**src/rtl/pipeline_ctrl_pkg.sv**
```systemverilog
// Shared types and constants for the pipeline stall/flush sequencer.
package pipeline_ctrl_pkg;

  typedef enum logic [1:0] {
    RUN    = 2'd0,
    DRAIN  = 2'd1,
    HALTED = 2'd2
  } ctrl_state_e;

  localparam int unsigned DRAIN_CYCLES = 3;

endpackage

```
**src/rtl/pipeline_ctrl_sat_counter.sv**
```systemverilog
// Saturating up-counter with a synchronous clear that takes priority over increment.
module sat_counter #(
  parameter int unsigned WIDTH = 32
) (
  input  logic             clk,
  input  logic             rst_n,
  input  logic             inc,
  input  logic             clr,
  output logic [WIDTH-1:0] cnt
);

  always_ff @(posedge clk or negedge rst_n) begin
    if (!rst_n) begin
      cnt <= '0;
    end else if (clr) begin
      cnt <= '0;
    end else if (inc && (cnt != '1)) begin
      cnt <= cnt + WIDTH'(1);
    end
  end

endmodule

```
**src/rtl/pipeline_ctrl.sv**
```systemverilog
// Stall/flush sequencer for the 5-stage pipeline: hazard priority, halt-drain FSM
// and saturating stall/flush performance counters.
module pipeline_ctrl
  import pipeline_ctrl_pkg::*;
#(
  parameter int unsigned ADDR_WIDTH = 5,
  parameter int unsigned CNT_WIDTH  = 32
) (
  input  logic                  clk,
  input  logic                  rst_n,
  input  logic [ADDR_WIDTH-1:0] ID_rs1_addr_i,
  input  logic [ADDR_WIDTH-1:0] ID_rs2_addr_i,
  input  logic                  ID_rs1_used_i,
  input  logic                  ID_rs2_used_i,
  input  logic                  ID_halt_i,
  input  logic [ADDR_WIDTH-1:0] EX_rd_addr_i,
  input  logic                  EX_RegWrite_i,
  input  logic                  EX_MemRead_i,
  input  logic                  EX_branch_taken_i,
  input  logic                  MEM_req_i,
  input  logic                  MEM_ready_i,
  input  logic                  resume_i,
  input  logic                  cnt_clr_i,
  output logic                  PC_en_o,
  output logic                  PC_sel_o,
  output logic                  IF_ID_en_o,
  output logic                  IF_ID_flush_o,
  output logic                  ID_EX_en_o,
  output logic                  ID_EX_flush_o,
  output logic                  EX_MEM_en_o,
  output logic                  MEM_WB_flush_o,
  output logic                  halted_o,
  output logic [CNT_WIDTH-1:0]  stall_cnt_o,
  output logic [CNT_WIDTH-1:0]  flush_cnt_o
);

  ctrl_state_e r_state;
  logic [1:0]  r_drain_cnt;
  logic        r_halted;

  logic w_mem_wait;
  logic w_rs1_hit;
  logic w_rs2_hit;
  logic w_load_use;
  logic w_branch;
  logic w_halt_entry;
  logic w_stall_inc;
  logic w_flush_inc;

  assign w_mem_wait   = MEM_req_i & ~MEM_ready_i;
  assign w_rs1_hit    = ID_rs1_used_i & (ID_rs1_addr_i == EX_rd_addr_i);
  assign w_rs2_hit    = ID_rs2_used_i & (ID_rs2_addr_i == EX_rd_addr_i);
  assign w_load_use   = EX_MemRead_i & EX_RegWrite_i & (EX_rd_addr_i != '0) & (w_rs1_hit | w_rs2_hit);
  assign w_branch     = (r_state == RUN) & EX_branch_taken_i;
  assign w_halt_entry = (r_state == RUN) & ID_halt_i & ~w_mem_wait & ~EX_branch_taken_i & ~w_load_use;

  assign w_stall_inc  = (r_state != HALTED) & (w_mem_wait | w_load_use);
  assign w_flush_inc  = w_branch & ~w_mem_wait;

  // Priority chain: HALTED > mem_wait > branch > load_use > drain/halt entry.
  always_comb begin
    PC_en_o        = 1'b1;
    PC_sel_o       = 1'b0;
    IF_ID_en_o     = 1'b1;
    IF_ID_flush_o  = 1'b0;
    ID_EX_en_o     = 1'b1;
    ID_EX_flush_o  = 1'b0;
    EX_MEM_en_o    = 1'b1;
    MEM_WB_flush_o = 1'b0;
    if (r_state == HALTED) begin
      PC_en_o     = 1'b0;
      IF_ID_en_o  = 1'b0;
      ID_EX_en_o  = 1'b0;
      EX_MEM_en_o = 1'b0;
    end else if (w_mem_wait) begin
      PC_en_o        = 1'b0;
      IF_ID_en_o     = 1'b0;
      ID_EX_en_o     = 1'b0;
      EX_MEM_en_o    = 1'b0;
      MEM_WB_flush_o = 1'b1;
    end else if (w_branch) begin
      PC_sel_o      = 1'b1;
      IF_ID_flush_o = 1'b1;
      ID_EX_flush_o = 1'b1;
    end else if (w_load_use) begin
      PC_en_o       = 1'b0;
      IF_ID_en_o    = 1'b0;
      ID_EX_flush_o = 1'b1;
    end else if (r_state == DRAIN) begin
      PC_en_o       = 1'b0;
      IF_ID_flush_o = 1'b1;
    end else if (w_halt_entry) begin
      PC_en_o = 1'b0;
    end
  end

  always_ff @(posedge clk or negedge rst_n) begin
    if (!rst_n) begin
      r_state     <= RUN;
      r_drain_cnt <= '0;
      r_halted    <= 1'b0;
    end else begin
      case (r_state)
        RUN: begin
          if (w_halt_entry) begin
            r_state     <= DRAIN;
            r_drain_cnt <= 2'(DRAIN_CYCLES);
          end
        end
        DRAIN: begin
          if (!w_mem_wait) begin
            if (r_drain_cnt == 2'd1) begin
              r_state  <= HALTED;
              r_halted <= 1'b1;
            end
            r_drain_cnt <= r_drain_cnt - 2'd1;
          end
        end
        HALTED: begin
          if (resume_i) begin
            r_state  <= RUN;
            r_halted <= 1'b0;
          end
        end
        default: begin
          r_state  <= RUN;
          r_halted <= 1'b0;
        end
      endcase
    end
  end

  assign halted_o = r_halted;

  sat_counter #(.WIDTH(CNT_WIDTH)) u_stall_cnt (
    .clk   (clk),
    .rst_n (rst_n),
    .inc   (w_stall_inc),
    .clr   (cnt_clr_i),
    .cnt   (stall_cnt_o)
  );

  sat_counter #(.WIDTH(CNT_WIDTH)) u_flush_cnt (
    .clk   (clk),
    .rst_n (rst_n),
    .inc   (w_flush_inc),
    .clr   (cnt_clr_i),
    .cnt   (flush_cnt_o)
  );

endmodule

```
**config.mk**
```make
export PLATFORM = asap7
export DESIGN_NAME = pipeline_ctrl
export DESIGN_NICKNAME = d
export VERILOG_FILES = /design/src/rtl/pipeline_ctrl_pkg.sv /design/src/rtl/pipeline_ctrl_sat_counter.sv /design/src/rtl/pipeline_ctrl.sv
export SDC_FILE = /design/constraint.sdc
export NUM_CORES = 1
export LEC_CHECK = 0
export ABC_AREA = 1
export BUFFER_PORTS_ARGS = -buffer_cell BUFx2_ASAP7_75t_R
export CAP_MARGIN = 20
export CORE_ASPECT_RATIO = 0.7
export CORE_MARGIN = 1
export CORE_UTILIZATION = 50
export CORNER = TC
export CTS_CLUSTER_SIZE = 10
export DETAILED_ROUTE_END_ITERATION = 8
export GPL_TIMING_DRIVEN = 0
export PLACE_DENSITY = 0.74
export SLEW_MARGIN = 20
export SYNTH_ARGS = -nofsm -noshare
export SYNTH_HDL_FRONTEND = slang
export SYNTH_SLANG_ARGS = --single-unit
export TNS_END_PERCENT = 20
```
**constraint.sdc**
```tcl
# times in ps, capacitances in fF
create_clock -name clk -period 455 [get_ports clk]
set_input_delay 22.75 -clock clk [delete_from_list [all_inputs] [get_ports clk]]
set_output_delay 22.75 -clock clk [all_outputs]
set_load 2 [all_outputs]
```
Word-level counts from Yosys, hierarchy flattened
Index checks and enable logic that the tools add are counted.
Storage, ports and cells
  bits in registers: 69
  input bits: 27
  output and inout bits: 73
  word-level logic and storage cells: 92
Cells by class
  $add $sub $neg: 3
  equal/unequal tests: 12
  muxes and demuxes: 42
  bitwise gates (word level): 20
  reductions and logical operators: 10
Operator list (number)
  $mux W32: 4
  $add A32 B1 Y32 const B: 2
  $ne A32 B32 Y1 const B: 2
  $mux W1: 29
  $and A1 B1 Y1: 13
  $mux W2: 6
  $eq A5 B5 Y1: 2
  $ne A2 B2 Y1 const B: 4
  $reduce_and A4 Y1: 2
  $pmux W2 S3: 1
  $reduce_bool A2 Y1: 3
  $not A1 Y1: 5
  $reduce_bool A5 Y1: 1
  $eq A2 B1 Y1 const B: 2
  $pmux W2 S2: 1
  $pmux W1 S3: 1
  $reduce_and A3 Y1: 1
  $eq A2 B2 Y1 const B: 1
  $logic_and A1 B1 Y1: 2
  $logic_not A2 Y1: 1
  $ne A2 B1 Y1 const B: 1
  $or A1 B1 Y1: 2
  $sub A2 B1 Y2 const B: 1

Logic depth before layout (Yosys ltp)
Gate-level depths: netlist of run 1.
  word-level depth: 12
  depth in mapped cells: 12

By module
From an unflattened synthesis of run 1, not the netlist that was laid out.
Second synthesis, totals
  cells, all modules: 756
  area total of the unflattened synthesis: 92.058 sq um
Modules (own cells, without submodules)
  sat_counter: times used 2, cells each 338, area each 41.363 sq um, seq. area each 12.131 sq um
  pipeline_ctrl: times used 1, cells each 80, area each 9.331 sq um, seq. area each 1.895 sq um

Worst setup path before layout of run 1
No wires, ideal clock.
  path type: reg2reg
  from: reg u_flush_cnt.cnt[0]
  to: reg u_flush_cnt.cnt[31]
  setup time: 28.5 ps
  arrival: 335.6 ps
  required time: 426.5 ps
  path slack: 90.9 ps
  cell stages (with the launch flop): 12
  path buffers: 1
  path through: DFFASRHQNx1 > NOR2x2 > NAND2x2 > NOR2x2 > NAND2x2 > NOR2x2 > NAND2x2 > NOR2x2 > AOI21x1 > BUFx6f > NAND3x1 > AOI21x1
On the way
  longest elaborated chain between the ends: 3
  elaborated cells between the ends (all ways): 6
Ends and longest elaborated chain
  start: declaration: line pipeline_ctrl_sat_counter.sv:9  | output logic [WIDTH-1:0] cnt
  start signal: assignment: line pipeline_ctrl_sat_counter.sv:18  | cnt <= cnt + WIDTH'(1);
  $add A32 B1 Y32 / $ne A32 B32 Y1 (equally long branches): line pipeline_ctrl_sat_counter.sv:18, pipeline_ctrl_sat_counter.sv:17
  $mux W32 / $logic_and A1 B1 Y1 (equally long branches): line pipeline_ctrl_sat_counter.sv:17  | end else if (inc && (cnt != '1)) begin
  $mux W32 / $reduce_bool A2 Y1 (equally long branches)
Several ways; a longest one is shown, not always the timed one. The select of a mux whose other input is x is not followed.
A chain may end at the register's enable or synchronous reset.

Final worst setup path of run 1
  from: reg u_flush_cnt.cnt[0]
  to: reg u_flush_cnt.cnt[2]
The elaborated chain is that of the path after synthesis.

==> metrics, run 1 <==
cells on worst reg2reg path 11; DR vias about 6100; number of remaining DRC errors 0; Antenna Cells 0; Starting Density 0.508; WL per Instance 1.82 µm; static leakage 72.0 nW; maxcap violations 0; drt via density between 6 and 7; TritonRoute pass-1 iters 4; share of layout cells above drive strength 1 0.270; Final Routed Wirelength 1660 µm; Port-buffer cells between 90 and 100; clock tree from TritonCTS built; Die W about 17 µm; gr usage total 0.0953; hold crit path type in2reg; commonest non-fill, non-tap cell in the layout BUFx2; H-tree levels 3; clk sinks 69; core area roughly 160 µm²; register bit total from synthesis around 70; pwr dens around 4100 nW/µm²; Worst Hold Depth 4; worst reg2reg startpoint u_flush_cnt.cnt[0]$_DFFE_PN0P_; DP Wirelength around 1300 µm; Worst Path Class, Setup reg2reg; sequential fraction of the synthesis area 0.321; Mean Syn Cell Area approximately 0.12 µm²; CP Max Fanout 10; Max IR drop VDD 0.00165 V; Syn Inst Count approximately 650; commonest non-fill, non-tap cells in the layout BUFx2 (115), NAND2x1 (112), INVx1 (99); synth warn 1; Num CTS Buffers 9; initial drt markers 72; Hold Path Sink u_stall_cnt.cnt[11]$_DFFE_PN0P_; Fmax ~2.5 GHz; Die Ht between 10 and 15 µm; CTS Buffer Depth 2; Critical Path Sink Type register; Worst-Skew Late Latency 64 ps; Rows 39; CTS root buf BUFx4; Routed Antenna Nets 0; crit share post-route 0.897; first-pass GRT wire length 2740 µm; area growth from synthesis to layout 17.5%; final setup TNS 0 ps; Routability Congestion 0.565; Slew Limit Headroom 0.245; area of the mapped netlist between 80 and 90 µm²; share of flip-flops with an asynchronous set or reset 1.00; die area between 200 and 250 µm²; I/O pins 100; Final nets between 800 and 900; largest net degree at the start of global routing 70; Final Hold Viols 0; Final setup viols 0; status complete, no violations; WP data required about 500 ps; Tmin final about 410 ps; capturing point of the worst reg2reg path u_flush_cnt.cnt[2]$_DFFE_PN0P_; WP data arrival between 400 and 500 ps; worst-margin pin slew around 240 ps; Distinct cells, synth 34; reg-to-reg slack, setup around 47 ps; FILL cells 876; vias in the first global route about 5700; Hold Startpoint cnt_clr_i; Overflow after GRT 0; RSZ-0062 raised after global routing no; top_reg_cell synth DFFASRHQNx1; Setup Skew around 5.0 ps; max-slew violations 0; CP Launch Type register; clock slew at reported path FFs around 23 ps; hold slack between 3 and 4 ps
[flip-flops by register name, indices dropped and copies added (netlist names)]
register	flops
halted_o	1
r_drain_cnt	2
r_state	2
u_flush_cnt.cnt	32
u_stall_cnt.cnt	32
[synthesized netlist by cell type (3+ instances only)]
cell type	instances	area share
NAND2x1	112	0.12
AO21x1	18	0.019
INVx1	99	0.053
NAND2x2	16	0.029
AOI22x1	3	0.0054
AOI21x1	41	0.059
DFFASRHQNx1	69	0.32
BUFx3	4	0.0043
NOR3x1	9	0.018
XOR2x2	20	0.039
XNOR2x2	5	0.0098
NAND3x1	14	0.028
AND3x1	28	0.030
NOR2x2	8	0.014
OA21x2	8	0.010
OR3x1	11	0.012
AND2x2	19	0.020
NOR2x1	83	0.089
OAI21x1	44	0.063
AND4x1	4	0.0050
INVx2	8	0.0057
BUFx2	12	0.011
[worst max path at each step]
stage | cells after the start | from | to | slack (ps)
floorplan | 11 | u_flush_cnt.cnt[0]$_DFFE_PN0P_ | u_flush_cnt.cnt[31]$_DFFE_PN0P_ | 91
CTS | 11 | u_flush_cnt.cnt[0]$_DFFE_PN0P_ | u_flush_cnt.cnt[2]$_DFFE_PN0P_ | 51
finish | 11 | u_flush_cnt.cnt[0]$_DFFE_PN0P_ | u_flush_cnt.cnt[2]$_DFFE_PN0P_ | 47
global placement | 11 | u_flush_cnt.cnt[0]$_DFFE_PN0P_ | u_flush_cnt.cnt[27]$_DFFE_PN0P_ | 56
detailed placement | 11 | u_flush_cnt.cnt[0]$_DFFE_PN0P_ | u_flush_cnt.cnt[27]$_DFFE_PN0P_ | 51
global route | 11 | u_flush_cnt.cnt[0]$_DFFE_PN0P_ | u_flush_cnt.cnt[2]$_DFFE_PN0P_ | 32
[worst max-delay path: stages, from the launching register on]
cell and delay [ps]:
DFFASRHQNx1 78, NOR2x2 30, NAND2x2 28, NOR2x2 24, NAND2x2 25, NOR2x2 30
NAND2x2 34, NOR2x2 27, AOI21x1 41, BUFx6f 37, AOI21x1 13, AOI21x1 14
[what timing repair did]
action / CTS / global route
setup buffers: 0 / 0
hold buffers: 4 / 1
hold endpoints to repair: 4 / 1
resized for setup: 0 / 0
[layer usage]
layer  vias to the layer above  global-route usage  wire length, µm
M2                        3297               0.230              659
M1                        2327                   -                -
M7                           -                   0                0
M6                           0                   0                0
M4                          62              0.0380              181
M3                         384               0.182              782
M5                           0              0.0172               36
[stage by stage]
stage / instance area, µm² / setup slack [ps] / cells / util / total power, W
3_5_place_dp: 93.9 / 50.9 / 896 / 0.585 / 0.000272
3_3_place_gp: 93.9 / 55.8 / 896 / 0.585 / 0.000270
2_1_floorplan: 84.4 / 90.9 / 720 / - / 0.000237
6_report: 95.7 / 46.8 / 914 / 0.597 / 0.000390
5_1_grt: 95.7 / 32.3 / 914 / 0.597 / 0.000404
4_1_cts: 95.6 / 51.4 / 913 / 0.596 / 0.000391
[power breakdown]
part | leakage [nW] | total (W) | switching, W | internal [W]
logic | 60.3 | 0.000147 | 0.0000972 | 0.0000500
registers | 9.87 | 0.000123 | 0.00000845 | 0.000115
clock network | 1.83 | 0.000119 | 0.0000625 | 0.0000569
[final cells by class]
| class | count | area (µm²) | area share |
|---|---|---|---|
| repair buffers | 103 | 7.52 | 0.0786 |
| clock inverters | 1 | 0.0729 | 0.000762 |
| plain buffers | 19 | 1.78 | 0.0186 |
| multi-input cells | 455 | 48.6 | 0.508 |
| well taps | 78 | 2.27 | 0.0238 |
| tie cells | 69 | 3.02 | 0.0315 |
| flip-flops and latches | 69 | 26.2 | 0.273 |
| inverters | 108 | 4.87 | 0.0509 |
| clock buffers | 12 | 1.40 | 0.0146 |
[cell families after synthesis]
kind of cell,count (synthesis),synth area share
AOI/OAI and AO/OA,118,0.163
xor gates and xnor gates,25,0.0492
buffers and inverters,127,0.0816
DFF,69,0.321
other,1,0.000537
and+or+nand+nor,312,0.385
Power figures use the tool's default switching activity.
==> inputs of run 2 (changes only) <==
--- a/config.mk
+++ b/config.mk
@@ -10,12 +10,12 @@
 export CAP_MARGIN = 20
 export CORE_ASPECT_RATIO = 0.7
 export CORE_MARGIN = 1
-export CORE_UTILIZATION = 50
+export CORE_UTILIZATION = 45
 export CORNER = TC
 export CTS_CLUSTER_SIZE = 10
 export DETAILED_ROUTE_END_ITERATION = 8
 export GPL_TIMING_DRIVEN = 0
-export PLACE_DENSITY = 0.74
+export PLACE_DENSITY = 0.68
 export SLEW_MARGIN = 20
 export SYNTH_ARGS = -nofsm -noshare
 export SYNTH_HDL_FRONTEND = slang
==> run 2 against run 1 <==
Register-to-register slack got worse by 4 ps. First-iteration DRC count fell by 4.2%. Largest cell class unchanged. Sequential power barely moved. Total power rose by 6.1%. Final cell count rose by 0.77%. Clock skew fell by 0.15 ps. Clock power rose by 19%. Highest routed layer unchanged. Critical endpoint is now u_stall_cnt.cnt[25]$_DFFE_PN0P_. Global-route usage fell by 0.64 points. Die area rose by 9.5%. Critical path depth fell by 2. Clock-buffer cell count rose by 3.
==> metrics, run 2 (synthesis results as in run 1) <==
Die W ~18 µm; final setup TNS 0 ps; Net Switching ~0.00017 W; Routability Congestion 0.539; Final nets 861; storage element area 26.2 µm²; TritonRoute pass-1 iters 3; largest registers u_flush_cnt.cnt: 32 flops, u_stall_cnt.cnt: 32 flops; WP data required roughly 500 ps; Port-buffer cells slightly below 100; crit share post-route 0.907; clk sinks between 60 and 70; Final setup viols 0; RSZ-0062 raised after global routing no; CTS Buffer Depth 2; FILL cells approximately 1000; WL per Instance ~1.9 µm; M3 Wirelength approximately 780 µm; static leakage slightly above 70 nW; drt via density roughly 6.6; pwr dens around 4300 nW/µm²; I/O pins 100; Worst-Skew Late Latency 65 ps; number of remaining DRC errors 0; Critical Path Sink Type register; Max IR drop VDD between 0.0015 and 0.002 V; core area 178 µm²; Fmax between 2 and 2.5 GHz; Routed Antenna Nets 0; WL M2 ~730 µm; combinational power share 0.358; Starting Density 0.459; largest net degree at the start of global routing 70; Sw Share 0.418; M4 wire len approximately 170 µm; commonest non-fill, non-tap cell in the layout BUFx2; CTS root buf BUFx4; area growth from synthesis to layout 18.2%; Worst Path Class, Setup reg2reg; Num CTS Buffers 9; combined area of the multi-input logic cells between 40 and 50 µm²; Final Hold Viols 0; Antenna Cells 0; Die Ht around 13 µm; Final Routed Wirelength between 1500 and 2000 µm; Clk pwr share 0.344; commonest non-fill, non-tap cells in the layout BUFx2 (116), NAND2x1 (112), INVx1 (99); hold crit path type in2reg; Flop pwr share 0.298; DP Wirelength about 1300 µm; share of layout cells above drive strength 1 0.273; final core occ 0.542; internal power around 0.00024 W; Slew Limit Headroom 0.227; die area ~240 µm²; initial drt markers 69; max-slew violations 0; Post-CTS Hold Buffers 5; gr usage total 0.0888; Post-CTS Resized 0; Rows 41; CP Max Fanout 10; clock slew at reported path FFs ~24 ps; status complete, no violations; clock tree from TritonCTS built; first-pass GRT wire length approximately 2800 µm; DR vias between 6000 and 7000; post-CTS setup buffers 0; worst-margin pin slew 247 ps; Tmin final just over 400 ps; H-tree levels 3; maxcap violations 0; WP data arrival approximately 460 ps; CP Launch Type register; vias in the first global route between 5000 and 6000; Setup Skew 4.89 ps; Overflow after GRT 0
==> run 2: cell types whose count changed in the layout (fill, tap and decap cells not counted) <==
cell,before,now
INVx3,2,1
BUFx10,2,3
INVx5,0,1
BUFx8,0,1
BUFx2,115,116
==> run 2: per-stage QoR <==
stage	cell area (µm²)	worst slack, ps	hold slack, ps	power [W]	instances
floorplan	84.4	90.9	1.59	0.000237	720
global placement	94.0	53.6	56.0	0.000271	900
detailed placement	94.0	48.3	57.0	0.000273	900
CTS	96.3	46.6	0.619	0.000416	921
global route	96.3	26.1	1.18	0.000429	921
finish	96.3	42.5	2.52	0.000414	921
==> run 2: worst paths after layout <==
check                                                startpoint                              end  slack (ps)  cells after the start
worst max-delay path             u_stall_cnt.cnt[0]$_DFFE_PN0P_  u_stall_cnt.cnt[25]$_DFFE_PN0P_          43                      9
worst min-delay path                                  cnt_clr_i  u_stall_cnt.cnt[13]$_DFFE_PN0P_           3                      4
worst max register to register   u_stall_cnt.cnt[0]$_DFFE_PN0P_  u_stall_cnt.cnt[25]$_DFFE_PN0P_          43                      9
worst min register to register  u_flush_cnt.cnt[17]$_DFFE_PN0P_  u_flush_cnt.cnt[17]$_DFFE_PN0P_          57                      1
max in group asynchronous                                 rst_n           r_state[0]$_DFFE_PN0P_         389                      2
min in group asynchronous                                 rst_n   u_flush_cnt.cnt[7]$_DFFE_PN0P_           3                      2
==> run 2: cell type report <==
cell class                 instances  area share
sequential                        69       0.272
tie                               69      0.0313
inverter                         108      0.0506
timing repair buffer             103      0.0781
clock inverter                     1     0.00106
multi-input combinational        455       0.505
buffer                            19      0.0185
tap                               82      0.0248
clock buffer                      15      0.0192
==> run 2: per-layer routing <==
layer	vias to the layer above	part of all wire	track usage
M5	0	0.022	0.0161
M6	0	0	0
M3	353	0.45	0.165
M2	3338	0.42	0.221
M4	57	0.10	0.0361
M7	-	0	0
M1	2329	-	-
==> run 2: power groups by stage <==
stage	Clock [W]	Combinational (W)	Sequential [W]
finish	0.000142	0.000148	0.000123
global route	0.000150	0.000156	0.000124
CTS	0.000144	0.000149	0.000123
detailed placement	0	0.000147	0.000127
global placement	0	0.000145	0.000127
floorplan	0	0.000112	0.000125
==> run 2: worst max-delay path, stage by stage, from the launching register on <==
cell and delay, ps:
DFFASRHQNx1 80, NOR2x2 30, NAND3x1 44, NOR3x2 43
NAND3x2 35, NOR3x2 34, OAI21x1 49, BUFx6f 38
NAND2x1 13, NAND2x1 15
==> inputs of run 3 (changes only) <==
--- a/config.mk
+++ b/config.mk
@@ -14,7 +14,6 @@
 export CORNER = TC
 export CTS_CLUSTER_SIZE = 10
 export DETAILED_ROUTE_END_ITERATION = 8
-export GPL_TIMING_DRIVEN = 0
 export PLACE_DENSITY = 0.68
 export SLEW_MARGIN = 20
 export SYNTH_ARGS = -nofsm -noshare
==> run 3 against run 2 <==
Total power fell by 1.7%. Maximum frequency increased by 5.3%. Worst setup slack improved by 21 ps. Non-clock buffer count shrank 6. Hold slack improved by 8.5 ps. Die area stayed put. Critical path depth is the same. Sequential power barely moved. Via count up 0.91%. Final cell count is 0.76% lower. Sequential cell count stayed put. Largest power group is now clock. Highest routed layer unchanged.
==> metrics, run 3 (synthesis results as in run 1) <==
status complete, no violations; hold crit path type in2async; largest net degree at the start of global routing 40; FILL cells about 960; initial drt markers 122; Final setup viols 0; Flop pwr share 0.303; DP Wirelength between 1000 and 1500 µm; commonest non-fill, non-tap cell in the layout NAND2x1; CP Max Fanout 15; WP data arrival between 400 and 500 ps; Worst-Skew Late Latency roughly 64 ps; final setup TNS 0 ps; drt via density 6.71; combinational power share 0.348; Max IR drop VDD around 0.0016 V; share of layout cells above drive strength 1 0.268; WP data required around 500 ps; core area about 180 µm²; crit share post-route 0.861; Final Hold Viols 0; Routability Congestion 0.569; area growth from synthesis to layout 17.3%; die area ~240 µm²; Setup Skew 4.65 ps; internal power approximately 0.00024 W; number of remaining DRC errors 0; vias in the first global route approximately 5700; Overflow after GRT 0; Num CTS Buffers 9; gr usage total 0.0871; Starting Density 0.459; placed insts about 900; Sw Share 0.418; clock tree from TritonCTS built; largest registers u_flush_cnt.cnt: 32 flops, u_stall_cnt.cnt: 32 flops; first-pass GRT wire length between 2000 and 3000 µm; Die Ht about 13 µm; Slew Limit Headroom 0.520; Tmin final about 400 ps; Port-buffer cells 99; post-CTS setup buffers 0; Final Routed Wirelength around 1700 µm; max-slew violations 0; clk sinks around 70; Routed Antenna Nets 0; commonest non-fill, non-tap cells in the layout NAND2x1 (112), BUFx2 (107), INVx1 (98); Net Switching between 0.00015 and 0.0002 W; Fmax 2.55 GHz; Clk pwr share 0.349; Antenna Cells 0; static leakage just over 70 nW; pwr dens 4250 nW/µm²; CP Launch Type register; CTS Buffer Depth 2; RSZ-0062 raised after global routing no; Worst Path Class, Setup reg2reg; Die W ~18 µm; WL per Instance approximately 1.8 µm; Final nets 855; worst-margin pin slew between 150 and 200 ps; H-tree levels 3; final non-filler cell total 914; maxcap violations 0; clock slew at reported path FFs 23 ps; Critical Path Sink Type register; TritonRoute pass-1 iters 2; I/O pins 100; Rows 41; CTS root buf BUFx4; DR vias just over 6000
[run 3: worst max-delay path, stage by stage (launching register included)]
cell and delay, ps:
DFFASRHQNx1 78, NOR2x1 29, NAND3x1 47, NOR3x2 43, NAND3x2 33, NOR3x2 34
OAI21x1 19, BUFx3 45, NAND2x1 18, NAND2x1 16
[run 3: cell type report]
class,instances,area [µm²],share of cell area
inverters,108,4.88,0.0511
repair buffers,116,8.60,0.0900
flip-flops and latches,69,26.2,0.274
tie cells,69,3.02,0.0316
clock inverters,1,0.102,0.00107
clock buffers,14,1.81,0.0189
multi-input cells,455,48.6,0.509
well taps,82,2.39,0.0250
[run 3: metrics by stage]
step                      cell area, µm²  hold slack [ps]  setup WS [ps]  total power (W)   util
after detailed placement            93.2             54.9           63.1         0.000266  0.525
after global placement              93.2             55.6           71.0         0.000264  0.525
final                               95.6             11.0           63.3         0.000406  0.538
after CTS                           95.5            0.236           65.8         0.000409  0.538
after global routing                95.6             11.6           46.9         0.000423  0.538
after floorplan                     84.4             1.59           90.9         0.000237      -
[run 3: final timing paths]
path / start / endpoint / slack (ps) / depth (start not counted)
worst max-delay path: u_stall_cnt.cnt[4]$_DFFE_PN0P_ / u_stall_cnt.cnt[16]$_DFFE_PN0P_ / 63 / 9
worst min-delay path: rst_n / u_flush_cnt.cnt[0]$_DFFE_PN0P_ / 11 / 3
worst max register to register: u_stall_cnt.cnt[4]$_DFFE_PN0P_ / u_stall_cnt.cnt[16]$_DFFE_PN0P_ / 63 / 9
worst min register to register: u_flush_cnt.cnt[15]$_DFFE_PN0P_ / u_flush_cnt.cnt[15]$_DFFE_PN0P_ / 57 / 1
max in group asynchronous: rst_n / u_stall_cnt.cnt[25]$_DFFE_PN0P_ / 327 / 4
min in group clk: cnt_clr_i / u_flush_cnt.cnt[11]$_DFFE_PN0P_ / 16 / 4
[run 3: power by group through the flow]
stage | combinational (W) | clock [W] | sequential (W)
after floorplan | 0.000112 | 0 | 0.000125
after global placement | 0.000138 | 0 | 0.000126
after detailed placement | 0.000140 | 0 | 0.000126
after CTS | 0.000141 | 0.000144 | 0.000123
after global routing | 0.000149 | 0.000150 | 0.000124
final | 0.000141 | 0.000142 | 0.000123
[run 3: per-layer routing]
| layer | up-vias | track usage | wire, µm |
|---|---|---|---|
| M3 | 350 | 0.158 | 747 |
| M6 | 0 | 0 | 0 |
| M5 | 0 | 0.0202 | 39 |
| M1 | 2316 | - | - |
| M7 | - | 0 | 0 |
| M4 | 53 | 0.0302 | 162 |
| M2 | 3413 | 0.221 | 711 |
[run 3: timing repair]
action                                 in CTS  in global routing
gates resized for setup                     0                  0
hold buffers                                6                  1
endpoints found under the hold margin      36                  1
